`src/rtl/fetch_stage_if.sv`:
```
// Bundle of the fetch-stage handshake: hazard controls and redirects in, fetch address and IF/ID contents out.
// The master side is the pipeline/hazard logic and instruction memory; the slave side is fetch_stage.
interface fetch_stage_if #(
  parameter int DATA_WIDTH = 32
);
  logic                  StallF;
  logic                  StallD;
  logic                  FlushD;
  logic                  PCSrcE;
  logic [DATA_WIDTH-1:0] PCTargetE;
  logic [DATA_WIDTH-1:0] InstrF;
  logic [DATA_WIDTH-1:0] PCF;
  logic [DATA_WIDTH-1:0] InstrD;
  logic [DATA_WIDTH-1:0] PCD;
  logic [DATA_WIDTH-1:0] PCPlus4D;
  logic                  ValidD;

  modport master (
    output StallF, StallD, FlushD, PCSrcE, PCTargetE, InstrF,
    input  PCF, InstrD, PCD, PCPlus4D, ValidD
  );

  modport slave (
    input  StallF, StallD, FlushD, PCSrcE, PCTargetE, InstrF,
    output PCF, InstrD, PCD, PCPlus4D, ValidD
  );
endinterface

```
`src/rtl/fetch_stage.sv`:
```
// Instruction-fetch stage: program counter plus the IF/ID pipeline register,
// with load-use stalls, Execute-resolved redirects and decode-slot flushing.
module fetch_stage #(
  parameter int                        DATA_WIDTH = 32,
  parameter logic [DATA_WIDTH-1:0]     RESET_PC   = 32'h0000_0000,
  parameter logic [DATA_WIDTH-1:0]     NOP_INSTR  = 32'h0000_0013
) (
  input logic           clk,
  input logic           rst,
  fetch_stage_if.slave  bus
);

  localparam logic [DATA_WIDTH-1:0] ALIGN_MASK = {{(DATA_WIDTH-2){1'b1}}, 2'b00};

  logic [DATA_WIDTH-1:0] pc_q, pc_d;
  logic [DATA_WIDTH-1:0] pc_plus4_f;
  logic [DATA_WIDTH-1:0] instr_q, instr_d;
  logic [DATA_WIDTH-1:0] pcd_q, pcd_d;
  logic [DATA_WIDTH-1:0] pc_plus4d_q, pc_plus4d_d;
  logic                  valid_q, valid_d;

  // A redirect beats a stall so a resolved branch is never dropped;
  // likewise a flush beats a decode stall.
  always_comb begin
    pc_plus4_f = pc_q + DATA_WIDTH'(4);
    pc_d       = pc_plus4_f;
    if (bus.PCSrcE) begin
      pc_d = bus.PCTargetE & ALIGN_MASK;
    end else if (bus.StallF) begin
      pc_d = pc_q;
    end

    instr_d     = instr_q;
    pcd_d       = pcd_q;
    pc_plus4d_d = pc_plus4d_q;
    valid_d     = valid_q;
    if (bus.FlushD) begin
      instr_d     = NOP_INSTR;
      pcd_d       = '0;
      pc_plus4d_d = '0;
      valid_d     = 1'b0;
    end else if (!bus.StallD) begin
      instr_d     = bus.InstrF;
      pcd_d       = pc_q;
      pc_plus4d_d = pc_plus4_f;
      valid_d     = 1'b1;
    end
  end

  always_ff @(posedge clk or posedge rst) begin
    if (rst) begin
      pc_q        <= RESET_PC;
      instr_q     <= NOP_INSTR;
      pcd_q       <= '0;
      pc_plus4d_q <= '0;
      valid_q     <= 1'b0;
    end else begin
      pc_q        <= pc_d;
      instr_q     <= instr_d;
      pcd_q       <= pcd_d;
      pc_plus4d_q <= pc_plus4d_d;
      valid_q     <= valid_d;
    end
  end

  assign bus.PCF      = pc_q;
  assign bus.InstrD   = instr_q;
  assign bus.PCD      = pcd_q;
  assign bus.PCPlus4D = pc_plus4d_q;
  assign bus.ValidD   = valid_q;

endmodule

```
`src/flat_wrapper.sv`:
```
// flat-port wrapper written by rule: the top's interface ports become plain ports
module fetch_stage_flat 
#(
  parameter int                        DATA_WIDTH = 32,
  parameter logic [DATA_WIDTH-1:0]     RESET_PC   = 32'h0000_0000,
  parameter logic [DATA_WIDTH-1:0]     NOP_INSTR  = 32'h0000_0013
)
  (clk, rst, bus_StallF, bus_StallD, bus_FlushD, bus_PCSrcE, bus_PCTargetE, bus_InstrF, bus_PCF, bus_InstrD, bus_PCD, bus_PCPlus4D, bus_ValidD);
  fetch_stage_if #(.DATA_WIDTH(DATA_WIDTH)) bus_i ();
  input logic clk;
  input logic rst;
  input wire logic [$bits(bus_i.StallF)-1:0] bus_StallF;
  input wire logic [$bits(bus_i.StallD)-1:0] bus_StallD;
  input wire logic [$bits(bus_i.FlushD)-1:0] bus_FlushD;
  input wire logic [$bits(bus_i.PCSrcE)-1:0] bus_PCSrcE;
  input wire logic [$bits(bus_i.PCTargetE)-1:0] bus_PCTargetE;
  input wire logic [$bits(bus_i.InstrF)-1:0] bus_InstrF;
  output wire logic [$bits(bus_i.PCF)-1:0] bus_PCF;
  output wire logic [$bits(bus_i.InstrD)-1:0] bus_InstrD;
  output wire logic [$bits(bus_i.PCD)-1:0] bus_PCD;
  output wire logic [$bits(bus_i.PCPlus4D)-1:0] bus_PCPlus4D;
  output wire logic [$bits(bus_i.ValidD)-1:0] bus_ValidD;
  assign bus_i.StallF = bus_StallF;
  assign bus_i.StallD = bus_StallD;
  assign bus_i.FlushD = bus_FlushD;
  assign bus_i.PCSrcE = bus_PCSrcE;
  assign bus_i.PCTargetE = bus_PCTargetE;
  assign bus_i.InstrF = bus_InstrF;
  assign bus_PCF = bus_i.PCF;
  assign bus_InstrD = bus_i.InstrD;
  assign bus_PCD = bus_i.PCD;
  assign bus_PCPlus4D = bus_i.PCPlus4D;
  assign bus_ValidD = bus_i.ValidD;
  fetch_stage #(.DATA_WIDTH(DATA_WIDTH), .RESET_PC(RESET_PC), .NOP_INSTR(NOP_INSTR)) u_core (.clk(clk), .rst(rst), .bus(bus_i));
endmodule
```
`config.mk`:
```
export PLATFORM = ihp-sg13g2
export DESIGN_NAME = fetch_stage_flat
export DESIGN_NICKNAME = d
export VERILOG_FILES = /design/src/rtl/fetch_stage_if.sv /design/src/rtl/fetch_stage.sv /design/src/flat_wrapper.sv
export SDC_FILE = /design/constraint.sdc
export NUM_CORES = 1
export LEC_CHECK = 0
export ABC_AREA = 1
export BUFFER_PORTS_ARGS = -buffer_cell sg13g2_buf_2
export CORE_AREA = 20 20 169 157
export DETAILED_ROUTE_END_ITERATION = 16
export DIE_AREA = 0 0 189 177
export GPL_ROUTABILITY_DRIVEN = 1
export GPL_TIMING_DRIVEN = 0
export PLACE_DENSITY = 0.79
export SLEW_MARGIN = 15
export SYNTH_ARGS = -nofsm -noshare
export SYNTH_HDL_FRONTEND = slang
export SYNTH_SLANG_ARGS = --single-unit
```
`constraint.sdc`:
```
create_clock -name clk -period 6.59 [get_ports clk]
set_clock_uncertainty 0.05 [all_clocks]
set_input_delay 0.659 -clock clk [delete_from_list [all_inputs] [get_ports clk]]
set_output_delay 0.659 -clock clk [all_outputs]
set_load 0.02 [all_outputs]
```
==> metrics list, run 1 <==
- Residual DRC: 0
- WP data required: about 6800 ps
* Count of inserted tapcells: 0
- Final period utilization: between 40 and 50%
- Worst-margin pin slew: approximately 300 ps
- In this run, the combinational gates consume under 10% of the power.
- Root buffer cell: buf_8
* Net switching component of the power: about 430 uW
* X dimension of the die: about 190 um
- Cell type with the highest occurrence count on the critical path: nor3_2
- For the worst-skew pair, the clock arrives at the later sink with an insertion delay of 360 ps.
- Setup violations remaining at the end of the flow were counted as 0.
- Worst reg2reg setup slack: between 3000 and 4000 ps
- Measured in cells, the most critical reg-to-reg path has a length of 15.
- H-tree depth reported by CTS: 5
- Final critical delay including setup and external delays: around 3200 ps
- Summed over all layers, the global routing overflow is 0.
- Clock-pin slew was measured on the worst setup and hold paths at 20 ps.
- The via count of the first global-routing pass came to 5259.
- In this run the tightest slew margin relative to its limit is about 90%.
- In this run switching power makes up a little under a fifth of total power.
- For this design the ratio of total power to cell area is 172 nW/um2.
- Entering global routing, the biggest net connects 17 pins.
* Worst-path maximum fanout: 7
- Die Ht: between 150 and 200 um
* Critical Path AT: approximately 3400 ps
- Highest attainable clock frequency: approximately 310 MHz
* Area of the mapped netlist: around 9700 um2
* Number of buffers and inverters on the critical path: 1
- The flow ran to the end, but the final reports show violations.
* Sequential element share of the synthesized area: 62.4%
- Worst VDD drop: roughly 3 mV
- Reg2reg end: u_core.bus.PCF[31]
- After routing, the total negative slack on setup checks comes to 0 ps.
- Violated checks: max-fanout violations
- The clock passes through at most 3 buffers.
- about 200 I/O pins were placed.
- Clock tree synthesis inserted a total of between 40 and 50 buffers.
* Number of buffers inserted for hold repair after clock tree synthesis: 0
- The critical path goes through buf_8 -> nand3_1 -> nor3_2 -> nand4_1 -> nor3_2 -> nand4_1 -> nor3_2 -> nand4_1 -> nor3_2 -> nand4_1 -> nor3_2 -> nand3_1 -> nand2_2 -> nand3_1 -> nand2_1.
- Post-route antenna net violation count: 0
* Critical Path Slowest Stage Cell: nor3_2
* WS Path Type: register to register
- In the final layout, the share of cells above drive strength 1 is 29.0%.
- GRT Util Overall: roughly 9.9%
- Site row count: 35
* Part of the power in registers: 48.3%
- Max capacitance violation total: 0
- Count of inserted antenna diode cells: 0
- Placer Congestion: between 0.5 and 0.6
* Post-cts sizing count: 0
- The most used flip-flop cell after synthesis is dfrbpq_1.
- Wire length of the first global-routing pass: 37700 um
* Post-Syn Instances: around 570
- The final number of max-transition violations came to 0.
- Path class of the lowest-slack min-delay path: register to register
- Effective utilization at floorplan: 49.4%
* Internal power: around 1900 uW
* Final-report hold violation count: 0
* Static leakage: 0.501 uW
* Top Usage Layer GRT: Metal2
* CORE AREA: ~20000 um2
- Detailed Route WL: around 25000 um
- Half-perimeter wire length after detailed placement: ~20000 um
- The clock net in this run drives a total of roughly 120 sinks.
- Starting DRT DRC Count: ~200
- Metal2 layer usage reported by global route: 23.9%
- For this run, the slowest stage of the critical path takes 300 ps.
- Relative area change from synthesis to final layout: 37.4%
- On the critical path the largest part of the delay comes from simple AND/OR/NAND/NOR gates.
- Counting flops and latches in the post-synthesis netlist gives between 100 and 150.
- For this run, global-route usage on Metal4 was measured as less than 1%.
* Critical Path End: u_core.bus.PCF[31]
- Averaged over all synthesized cells, the footprint is ~17 um2.
- Post-layout utilization of the core: between 60% and 70%
- Synthesis instantiated 21 different standard cells from the library.
- The floorplan step defined a die boundary enclosing 33500 um2.
* NumNets Final: between 900 and 1000
* Total vias in the final route: a little under 5000
* Critical Path Source: u_core.bus.PCF[2]
* Pins over their fanout limit: 1
* Cell count along the critical path: 15
- Global routing used between 10% and 20% of the available Metal3 tracks.
- Buffers placed on the I/O ports in this run total around 190.
* Unrepaired setup endpoints after global routing: no
- Crit end category: register
- The clock network burns roughly 44% of the power.
- For this run, the detailed router's first-pass iteration total came to 4.
- Dividing the detail-routed wire length by the instance count gives around 29 um.
- Reg-to-Reg Start: u_core.bus.PCF[2]
- Number of antenna violations at the first check in global routing: 0
* Avg Vias per Cell: about 5.7
- For this run, the number of Yosys warnings is 1.
- Post CTS Setup Buffer Count: 0
- STA classifies the critical path startpoint as a register.
- TritonCTS clock tree: built
- Fill cell instance count of the final layout: roughly 930
==> flip-flops by register name, indices dropped and copies added (netlist names) <==
register / cells
u_core.bus.ValidD: 1
u_core.bus.PCD: 30
u_core.bus.PCF: 30
u_core.bus.InstrD: 32
u_core.bus.PCPlus4D: 31
==> tightest hold or removal path, cell delays in order (launching register included) <==
cell and delay [ps]:
dfrbpq_1 170, nand2_1 40, o21ai_1 40
==> synth_stat cells (2+ instances only) <==
master	number	area, um2
xnor2_1	19	276
a22oi_1	29	315
nand4_1	5	54.4
buf_1	34	247
nor2b_1	4	36.3
nor2_2	2	21.8
nand3_1	7	63.5
inv_1	91	495
dfrbpq_1	124	6070
nor3_2	5	81.6
nand2_1	112	813
o21ai_1	119	1080
a21oi_1	2	18.1
nor2_1	8	58.1
a21o_1	2	25.4
==> area by class of cell <==
| class | instances | area [um2] | area share, % |
|---|---|---|---|
| clock inverter | 4 | 21.8 | 0.163 |
| sequential | 124 | 6070 | 45.4 |
| buffer | 35 | 270 | 2.02 |
| inverter | 91 | 495 | 3.70 |
| multi-input combinational | 318 | 2890 | 21.6 |
| timing repair buffer | 242 | 2110 | 15.8 |
| tie | 2 | 14.5 | 0.109 |
| clock buffer | 49 | 1500 | 11.2 |
==> cell usage in the layout (no fill, tap or decap), types with 4 or more instances in the layout <==
cell / Yosys / final
nor2b_1: 4 / 4
xnor2_1: 19 / 19
o21ai_1: 119 / 119
nor3_2: 5 / 5
a22oi_1: 29 / 29
buf_1: 34 / 83
buf_2: 0 / 193
nand3_1: 7 / 7
nand4_1: 5 / 5
inv_1: 91 / 95
nand2_1: 112 / 112
buf_8: 1 / 34
buf_16: 0 / 16
dfrbpq_1: 124 / 124
nor2_1: 8 / 8
==> routing by layer <==
| layer | share of wire (%) | up-vias | routed length (um) |
|---|---|---|---|
| Metal5 | 0 | - | 0 |
| Metal2 | 51 | 2287 | 12700 |
| Metal4 | 1.7 | 0 | 430 |
| Metal3 | 47 | 82 | 11800 |
| Metal1 | - | 2531 | - |
==> stage by stage <==
| step | std cells | worst slack, ps | hold slack (ps) | area [um2] | total power [uW] |
|---|---|---|---|---|---|
| 6_report | 865 | 3380 | 235 | 13400 | 2300 |
| 5_1_grt | 865 | 2980 | 249 | 13400 | 2360 |
| 4_1_cts | 865 | 3420 | 238 | 13400 | 2300 |
| 3_5_place_dp | 812 | 3440 | 231 | 11800 | 1300 |
| 3_3_place_gp | 763 | 2780 | 227 | 11500 | 1290 |
| 2_1_floorplan | 570 | 3550 | 218 | 9740 | 1210 |
==> cell families after synthesis <==
family	share of synthesized area [%]
AND/OR/NAND/NOR	11.9
XOR/XNOR	2.98
AO/OA/AOI/OAI	14.8
flip-flops	62.4
other	0.0746
buffers and inverters	7.87
==> power by group through the flow <==
stage | registers [uW] | clock network [uW] | logic (uW)
floorplan | 1150 | 0 | 66.9
global placement | 1120 | 0 | 173
detailed placement | 1110 | 0 | 184
CTS | 1110 | 1010 | 185
global route | 1110 | 1040 | 201
finish | 1110 | 1000 | 183
==> how the worst min path moves through the flow <==
stage | startpoint | endpoint | cells past startpoint
floorplan | u_core.bus.InstrD[0] | u_core.bus.InstrD[0] | 2
global placement | u_core.bus.PCD[16] | u_core.bus.PCD[16] | 2
detailed placement | u_core.bus.PCD[31] | u_core.bus.PCD[31] | 2
CTS | u_core.bus.PCD[26] | u_core.bus.PCD[26] | 2
global route | u_core.bus.InstrD[27] | u_core.bus.InstrD[27] | 2
finish | u_core.bus.PCD[26] | u_core.bus.PCD[26] | 2
(Power assumes the default switching activity.)
==> inputs of run 2 (changes only) <==
--- a/config.mk
+++ b/config.mk
@@ -5,14 +5,14 @@
 export SDC_FILE = /design/constraint.sdc
 export NUM_CORES = 1
 export LEC_CHECK = 0
-export ABC_AREA = 1
+export ABC_AREA = 0
 export BUFFER_PORTS_ARGS = -buffer_cell sg13g2_buf_2
-export CORE_AREA = 20 20 169 157
+export CORE_AREA = 20 20 179 166
 export DETAILED_ROUTE_END_ITERATION = 16
-export DIE_AREA = 0 0 189 177
+export DIE_AREA = 0 0 199 186
 export GPL_ROUTABILITY_DRIVEN = 1
 export GPL_TIMING_DRIVEN = 0
-export PLACE_DENSITY = 0.79
+export PLACE_DENSITY = 0.78
 export SLEW_MARGIN = 15
 export SYNTH_ARGS = -nofsm -noshare
 export SYNTH_HDL_FRONTEND = slang
==> constraint.sdc (replaced) <==
create_clock -name clk -period 3 [get_ports clk]
set_clock_uncertainty 0.05 [all_clocks]
set_input_delay 0.3 -clock clk [delete_from_list [all_inputs] [get_ports clk]]
set_output_delay 0.3 -clock clk [all_outputs]
set_load 0.02 [all_outputs]
==> run 2 against run 1 <==
Effect of this change:
- the flow still finishes with violations (max-fanout violations)
- die area is 11% higher
- sequential power rose by 120%
- power grew 120%
- hold slack worse by 190 ps
- critical endpoint is now u_core.bus.PCPlus4D[31]
- fmax is 76% higher
- critical path depth down 7
- via count up 21%
- largest power group unchanged
- first-iteration DRC count up 62%
==> metrics list, run 2 <==
- Status: complete, but fails checks
- The worst register-to-register path has a depth of 8.
- Global routing consumed, over all layers together, a little over a tenth of the routing resources.
* Worst rel slew slack: 85.7%
* Number of global-route vias before repair: slightly above 6000
- The worst setup path is captured at a register.
- After synthesis the cells add up to between 10000 and 15000 um2.
- Sequential elements use between 50% and 60% of the synthesized area.
- Unrepaired setup endpoints after global routing: no
- The register with the most flip-flops in the layout has 32 of them.
* Post-cts sizing count: 0
- The final number of max-transition violations is 0.
- Starting DRT DRC Count: 320
- Final-report hold violation count: 0
- Later-pin clock latency in the skew report: ~360 ps
- Highest attainable clock frequency: 549 MHz
* Pins over their fanout limit: 1
- The global routing stage identified its most utilized layer as Metal2.
* Root buffer cell: buf_8
- VDD sags by at most 6.58 mV.
- The floorplan step defined a die boundary enclosing approximately 37000 um2.
- Of all nets on the critical path, the largest fanout is 8.
* Primary FF master, synth: dfrbpq_1
* Most numerous cell types in the synthesized netlist: 175 x nand2_1, 124 x dfrbpq_1, 92 x a21oi_1, 56 x buf_1, 48 x o21ai_1
- Global routing consumed, on the Metal2 layer, between 20% and 30% of the routing resources.
- Number of port buffers: between 150 and 200
* Average size of a mapped cell: between 15 and 20 um2
- Fill cell instance count of the final layout: about 1100
- Hold timing on the final database bottoms out at a slack of slightly below 50 ps.
- Yosys synthesis warning count: 1
* Min-delay src: bus_PCTargetE[9]
* Setup violation total in the final timing report: 0
- TritonCTS created around 50 clock buffers.
- For the pin with the worst max-slew slack, the measured transition is ~360 ps.
- WP data required: around 3200 ps
- Leaving out fill and tap cells, the most frequent cells in the layout are 207 x buf_2, 175 x nand2_1, 124 x dfrbpq_1, 121 x buf_1, 92 x a21oi_1.
- Library cell with the largest summed area after synthesis: dfrbpq_1
- The flow inserted 0 tap cells.
- After detailed routing, the total wire length is between 30000 and 40000 um.
- Number of top-level design ports: about 200
- The worst setup path is launched from a register.
- In this run, distinct cell masters in the synthesized netlist total 27.
- nand2_1 is the most common cell in the netlist.
- Effective utilization at floorplan: between 50% and 60%
- Final critical delay including setup and external delays: around 1800 ps
- The final reports fail on max-fanout violations.
- Entering global routing, the biggest net connects 17 pins.
* Maximum buffer depth of the clock tree: 3
* Avg Vias per Cell: between 5 and 6
- In the global route stage, Metal3 resource usage came out at between 10% and 20%.
- Buffers inserted to repair hold after CTS numbered 0.
- NumNets Final: about 1100
* DRT Pass-1 Iters: 4
- Power density over the cells: 343 nW/um2
- The floorplan has 37 rows.
- Summing all multi-input logic gate instances after layout gives ~4400 um2.
- Max-cap violations in this run came to 0.
- Share of post-route cells with drive strength above 1: around a quarter
- Half-perimeter wire length after detailed placement: around 24000 um
- The startpoint identified for the worst register-to-register timing path is u_core.bus.PCF[2].
- Post-CTS timing repair inserted 0 buffers for setup.
* Post-layout utilization of the core: 67.3%
* Post-synth top area share: between 50% and 60%
- WL per Instance: 30.6 um
* Cell types occupying the most area after synthesis: dfrbpq_1 54%, nand2_1 11%, a21oi_1 7.5%, xor2_1 4.5%, o21ai_1 3.9%
* Area of all sequential standard cells: 6070 um2
- Worst reg2reg setup slack: 1180 ps
* Count of inserted antenna diode cells: 0
- GRT overflow: 0
* H-tree depth reported by CTS: 5
* GRT Metal4 Usage: 0.134%
- After technology mapping, the gate count stands at between 600 and 700.
- The floorplan step defined a core boundary enclosing approximately 22000 um2.
- Final period utilization: around three fifths
* Static leakage: 0.556 uW
- The worst hold path terminates at u_core.bus.PCF[9].
- After clock tree synthesis, the clock-pin slew on the worst setup and hold paths is 20 ps.
- Critical Path AT: between 2000 and 2500 ps
- Routability-driven placement finished with a final weighted congestion of between 0.5 and 0.6.
* Relative area change from synthesis to final layout: 33.6%
- The first global-routing pass estimated between 40000 and 50000 um of wire.
* Leading cell type in the layout, fill and taps excluded: buf_2
- The path class of the tightest hold or removal check is input pin to register.
- X dimension of the die: around 200 um
- TritonCTS clock tree: built
- Reg2reg end: u_core.bus.PCPlus4D[31]
- Total vias in the final route: between 5000 and 6000
- Die Ht: 186 um
- The initial antenna violation count came to 0.
- Counting every sink on the clock net gives between 100 and 150.
* Number of synthesized register bits: 124
- Worst hold path cell count: 3
- For this run, design rule violations remaining after detail routing come to 0.
- Post-route antenna net violation count: 0
- Summing internal, switching and leakage power gives slightly above 5000 uW.
- WS Path Type: register to register
[run 2: power breakdown]
| part | internal, uW | switching [uW] |
|---|---|---|
| clock network | 1580 | 637 |
| registers | 2370 | 47.4 |
| logic | 182 | 304 |
[run 2: routing by layer]
metal | wire (um) | share of wire, % | vias up
Metal2 | 15500 | 51 | 2780
Metal4 | 1030 | 3.4 | 2
Metal3 | 14100 | 46 | 155
Metal1 | - | - | 3003
Metal5 | 10 | 0.033 | -
[run 2: layout make-up]
cell class	instances	share of cell area, %
buffer	75	4.27
clock buffer	49	10.1
clock inverter	4	0.146
inverter	14	0.511
multi-input combinational	475	29.3
sequential	124	40.7
tie	2	0.0973
timing repair buffer	257	14.8
[run 2: worst max path at each step]
stage	cells past startpoint	endpoint	startpoint	slack [ps]
floorplan	1	u_core.bus.InstrD[0]	rst	320
detailed placement	8	u_core.bus.PCPlus4D[31]	u_core.bus.PCF[2]	1250
global placement	2	u_core.bus.PCD[10]	rst	-570
CTS	8	u_core.bus.PCPlus4D[31]	u_core.bus.PCF[2]	1230
global route	8	u_core.bus.PCPlus4D[31]	u_core.bus.PCF[2]	1080
finish	8	u_core.bus.PCPlus4D[31]	u_core.bus.PCF[2]	1180
[run 2: kinds of logic after synthesis]
| group | after synthesis | share of synthesized area (%) |
|---|---|---|
| and+or+nand+nor | 282 | 20.9 |
| AOI/OAI and AO/OA | 141 | 11.5 |
| DFF | 124 | 54.4 |
| buffers and inverters | 89 | 6.39 |
| xor gates and xnor gates | 52 | 6.76 |
| other | 1 | 0.0650 |
[run 2: critical path: stages, from the launching register on]
cell and delay [ps]:
dfrbpq_1 180, buf_2 130, nand2_1 300, nor3_2 260, buf_8 140, buf_1 160, nand4_1 230, xor2_1 150
a21oi_1 90
[run 2: through the flow]
step / setup TNS (ps) / instances / area [um2] / setup slack, ps
2_1_floorplan: 0 / 690 / 11200 / 320
3_3_place_gp: -66550 / 882 / 12900 / -568
3_5_place_dp: 0 / 947 / 13400 / 1250
4_1_cts: 0 / 1000 / 14900 / 1230
5_1_grt: 0 / 1000 / 14900 / 1080
6_report: 0 / 1000 / 14900 / 1180
==> inputs of run 3 (changes only) <==
--- a/config.mk
+++ b/config.mk
@@ -5,14 +5,14 @@
 export SDC_FILE = /design/constraint.sdc
 export NUM_CORES = 1
 export LEC_CHECK = 0
-export ABC_AREA = 0
+export ABC_AREA = 1
 export BUFFER_PORTS_ARGS = -buffer_cell sg13g2_buf_2
-export CORE_AREA = 20 20 179 166
+export CORE_AREA = 20 20 169 157
 export DETAILED_ROUTE_END_ITERATION = 16
-export DIE_AREA = 0 0 199 186
+export DIE_AREA = 0 0 189 177
 export GPL_ROUTABILITY_DRIVEN = 1
 export GPL_TIMING_DRIVEN = 0
-export PLACE_DENSITY = 0.78
+export PLACE_DENSITY = 0.79
 export SLEW_MARGIN = 15
 export SYNTH_ARGS = -nofsm -noshare
 export SYNTH_HDL_FRONTEND = slang
==> constraint.sdc (replaced) <==
create_clock -name clk -period 1.9 [get_ports clk]
set_clock_uncertainty 0.05 [all_clocks]
set_input_delay 0.19 -clock clk [delete_from_list [all_inputs] [get_ports clk]]
set_output_delay 0.19 -clock clk [all_outputs]
set_load 0.02 [all_outputs]
==> run 3 against run 2 <==
Effect of this change:
- the flow finishes with violations (max-fanout violations, negative setup slack)
- fmax decreased by 27%
- core utilization is 7.1 points higher
- worst setup slack got worse by 1800 ps
- flip-flop and latch count unchanged
- sequential power is 60% higher
- design area is 1.7% lower
- critical path depth grew 10
- clock-buffer cell count stayed put
- global-route usage grew 0.91 points
- clock power is 58% higher
- largest power group unchanged
==> metrics list, run 3 (same netlist as run 1, synthesis figures left out) <==
- Of the total power, the share spent switching nets is a little under a fifth.
- In this run the static leakage power is 0.457 uW.
- STA classifies the critical path endpoint as a register.
- The setup path with the least slack is of type register to register.
- The routed layout has 5632 vias.
* Fill cell instance count of the final layout: approximately 800
- For this run, the total global-route usage over all layers was measured as 11.9%.
* Worst-path maximum fanout: 7
- Path class of the lowest-slack min-delay path: input pin to register
- The endpoint identified for the worst register-to-register timing path is u_core.bus.PCPlus4D[30].
- Together, buffers and inverters on the worst path number 5.
- Die footprint: about 33000 um2
- For this run, the top clock speed supported by timing is approximately 400 MHz.
- Clock latency on the worst-skew pair, taken at its later pin, is roughly 360 ps.
* Status: complete, but fails checks
- Min-delay src: bus_PCTargetE[9]
- Per report_power, the combinational group accounts for a little over 9% of the total.
- In this run the most used layer during global routing was Metal2.
* DRT Pass-1 Iters: 4
* Largest net degree at the start of global routing: 17
* Half-perimeter wire length after detailed placement: between 20000 and 25000 um
* Detailed Route WL: 29500 um
- For the pin with the worst max-slew slack, the measured transition is about 270 ps.
- The final reports fail on max-fanout violations, negative setup slack.
- Maximum buffer depth of the clock tree: 3
- Area of all sequential standard cells: just over 6000 um2
- The H-tree was split into 5 levels.
- Setup slack on the critical path of the routed design comes to -604 ps.
- After floorplanning, the core was divided into 35 placement rows.
- TritonCTS clock tree: built
* Gate family responsible for the most delay along the worst path: simple AND/OR/NAND/NOR gates
- After detailed placement, the total cell area comes to about 12000 um2.
* Worst VDD drop: 8.63 mV
* GRT overflow: 0
- Internal power: ~6600 uW
- Cell type with the highest occurrence count on the critical path: nor3_2
- Max capacitance violation total: 0
- The setup check on the worst reg-to-reg path leaves a slack of -600 ps.
- WP data required: between 2000 and 2500 ps
- Pins over their fanout limit: 1
* CTS clock-pin slew for the worst setup and hold paths: roughly 20 ps
- The via count of the first global-routing pass was just under 6000.
* Setup violation total in the final timing report: 30
- Number of buffers added by the clock tree synthesis step: between 40 and 50
- Root buffer cell: buf_8
- Effective utilization at floorplan: roughly half
- The final critical path takes up 132% of the cycle.
- Part of the power in registers: approximately 48%
- The register with the most flip-flops in the layout has 32 of them.
- For this block, the initial DRC count from the detailed router was about 440.
- Number of max-slew violations in the final report: 0
- Data on the critical path arrives at its endpoint at ~2700 ps.
- Wire length of the first global-routing pass: roughly 44000 um
- For this run, global-route usage on Metal2 was measured as a little under a third.
* Critical Path Slowest Stage Cell: nand4_1
* Unrepaired setup endpoints after global routing: yes
- Final critical delay including setup and external delays: 2500 ps
- WL per Instance: 30.8 um
- Post-route antenna net violation count: 0
* Number of port buffers: 193
* Multi-input combinational cell area: between 2000 and 3000 um2
- For this design the ratio of total power to cell area is roughly 550 nW/um2.
- The post-route netlist has between 20% and 30% of its cells at a drive strength greater than 1.
* Final instance area: between 10000 and 15000 um2
- Residual DRC: 0
* Nature of the critical path startpoint: register
* Final-report hold violation count: 0
- Die Ht: approximately 180 um
* Avg Vias per Cell: about 5.9
* Aggregate negative setup slack: -10350 ps
- Number of top-level design ports: ~200
- For the worst flop-to-flop path, the logic depth is 18.
- In this run the power spent charging and discharging nets is 1540 uW.
* Metal3 Usage GRT: ~18%
* Count of inserted antenna diode cells: 0
- The clock network accounts for 43.3% of the total power.
- In this run the horizontal extent of the chip is 189 um.
- The initial antenna violation count came to 0.
* Worst Hold End: u_core.bus.PCF[9]
- GRT Metal4 Usage: 0.744%
- At the end of the flow, the number of nets in the layout was slightly above 1000.
* Worst hold path cell count: 3
* Placer Congestion: 0.596
- CORE AREA: ~20000 um2
* Count of inserted tapcells: 0
* Stage delay of the slowest cell on the critical path: between 150 and 200 ps
- From synthesis to final layout, the design area changed by 50.6%.
- The library cell used most frequently in the layout, excluding fill and tap cells, is buf_2.
- Number of clock sinks seen by CTS: 124
- Worst rel slew slack: between 80% and 90%
- In the layout the commonest cells are 198 x buf_2, 120 x dfrbpq_1, 119 x o21ai_1, 114 x buf_1, 108 x nand2_1.
- The critical path goes through nand3_1 -> nor3_2 -> nand4_1 -> buf_2 -> nor3_2 -> nand4_1 -> nor3_2 -> nand4_1 -> buf_2 -> nor3_2 -> nand4_1 -> buf_2 -> nor3_2 -> buf_8 -> nand3_1 -> buf_1 -> nand3_1 -> nand2_1.
* Reg-to-Reg Start: u_core.bus.PCF[4]
==> run 3: cell count changes in the layout (fill, tap and decap cells not counted), sizes merged, moves of 17 or more <==
| cell | delta |
|---|---|
| a21oi | -90 |
| inv | +77 |
| o21ai | +71 |
| nand2 | -62 |
| dlygate4sd3 | +57 |
| xor2 | -34 |
| a22oi | +28 |
| buf | -17 |
| nand3 | -17 |
==> run 3: worst max-delay path by stage <==
stage | to | start | slack, ps | cells past startpoint
2_1_floorplan | u_core.bus.PCF[31] | u_core.bus.PCF[2] | -670 | 15
3_3_place_gp | u_core.bus.PCPlus4D[31] | u_core.bus.PCF[2] | -1080 | 15
3_5_place_dp | u_core.bus.PCF[31] | u_core.bus.PCF[2] | -1300 | 15
4_1_cts | u_core.bus.PCF[31] | u_core.bus.PCF[2] | -580 | 18
5_1_grt | u_core.bus.PCF[31] | u_core.bus.PCF[4] | -780 | 18
6_report | u_core.bus.PCPlus4D[30] | u_core.bus.PCF[4] | -600 | 18
==> run 3: worst min-delay path: stages <==
cell	delay [ps]
buf_2	60
a22oi_1	70
o21ai_1	50
==> run 3: through the flow <==
stage,hold WS [ps],worst slack [ps],power (uW),utilization (%),instances
CTS,4.50,-577,8080,74.3,963
global placement,228,-1080,4470,58.4,763
finish,21.0,-604,8090,74.5,960
detailed placement,231,-1300,4510,60.2,812
global route,7.76,-784,8300,74.5,960
floorplan,218,-671,4190,-,570
==> run 3: area by class of cell <==
class                      instances  share of cell area [%]
timing repair buffer             338                    23.1
buffer                            34                    1.68
sequential                       124                    41.5
clock buffer                      49                    10.3
multi-input combinational        318                    19.8
clock inverter                     4                   0.149
inverter                          91                    3.42
tie                                2                  0.0990
==> run 3: layer usage <==
metal | share of wire [%] | wire length (um) | vias to the layer above
Metal5 | 0.024 | 7 | -
Metal4 | 4.6 | 1370 | 4
Metal3 | 43 | 12600 | 230
Metal2 | 53 | 15500 | 2679
Metal1 | - | - | 2719
==> run 3: power groups by stage <==
stage,clock network (uW),logic (uW),registers (uW)
global route,3640,800,3860
CTS,3510,726,3840
global placement,0,599,3870
finish,3500,743,3850
detailed placement,0,641,3870
floorplan,0,232,3960
==> run 3: timing repair <==
item / CTS / global route
gates resized for setup: 6 / 13
pin swaps: 16 / 14
setup endpoints to repair: 32 / 36
hold endpoints to repair: 57 / 0
hold buffers: 57 / 0
setup buffers: 43 / 10
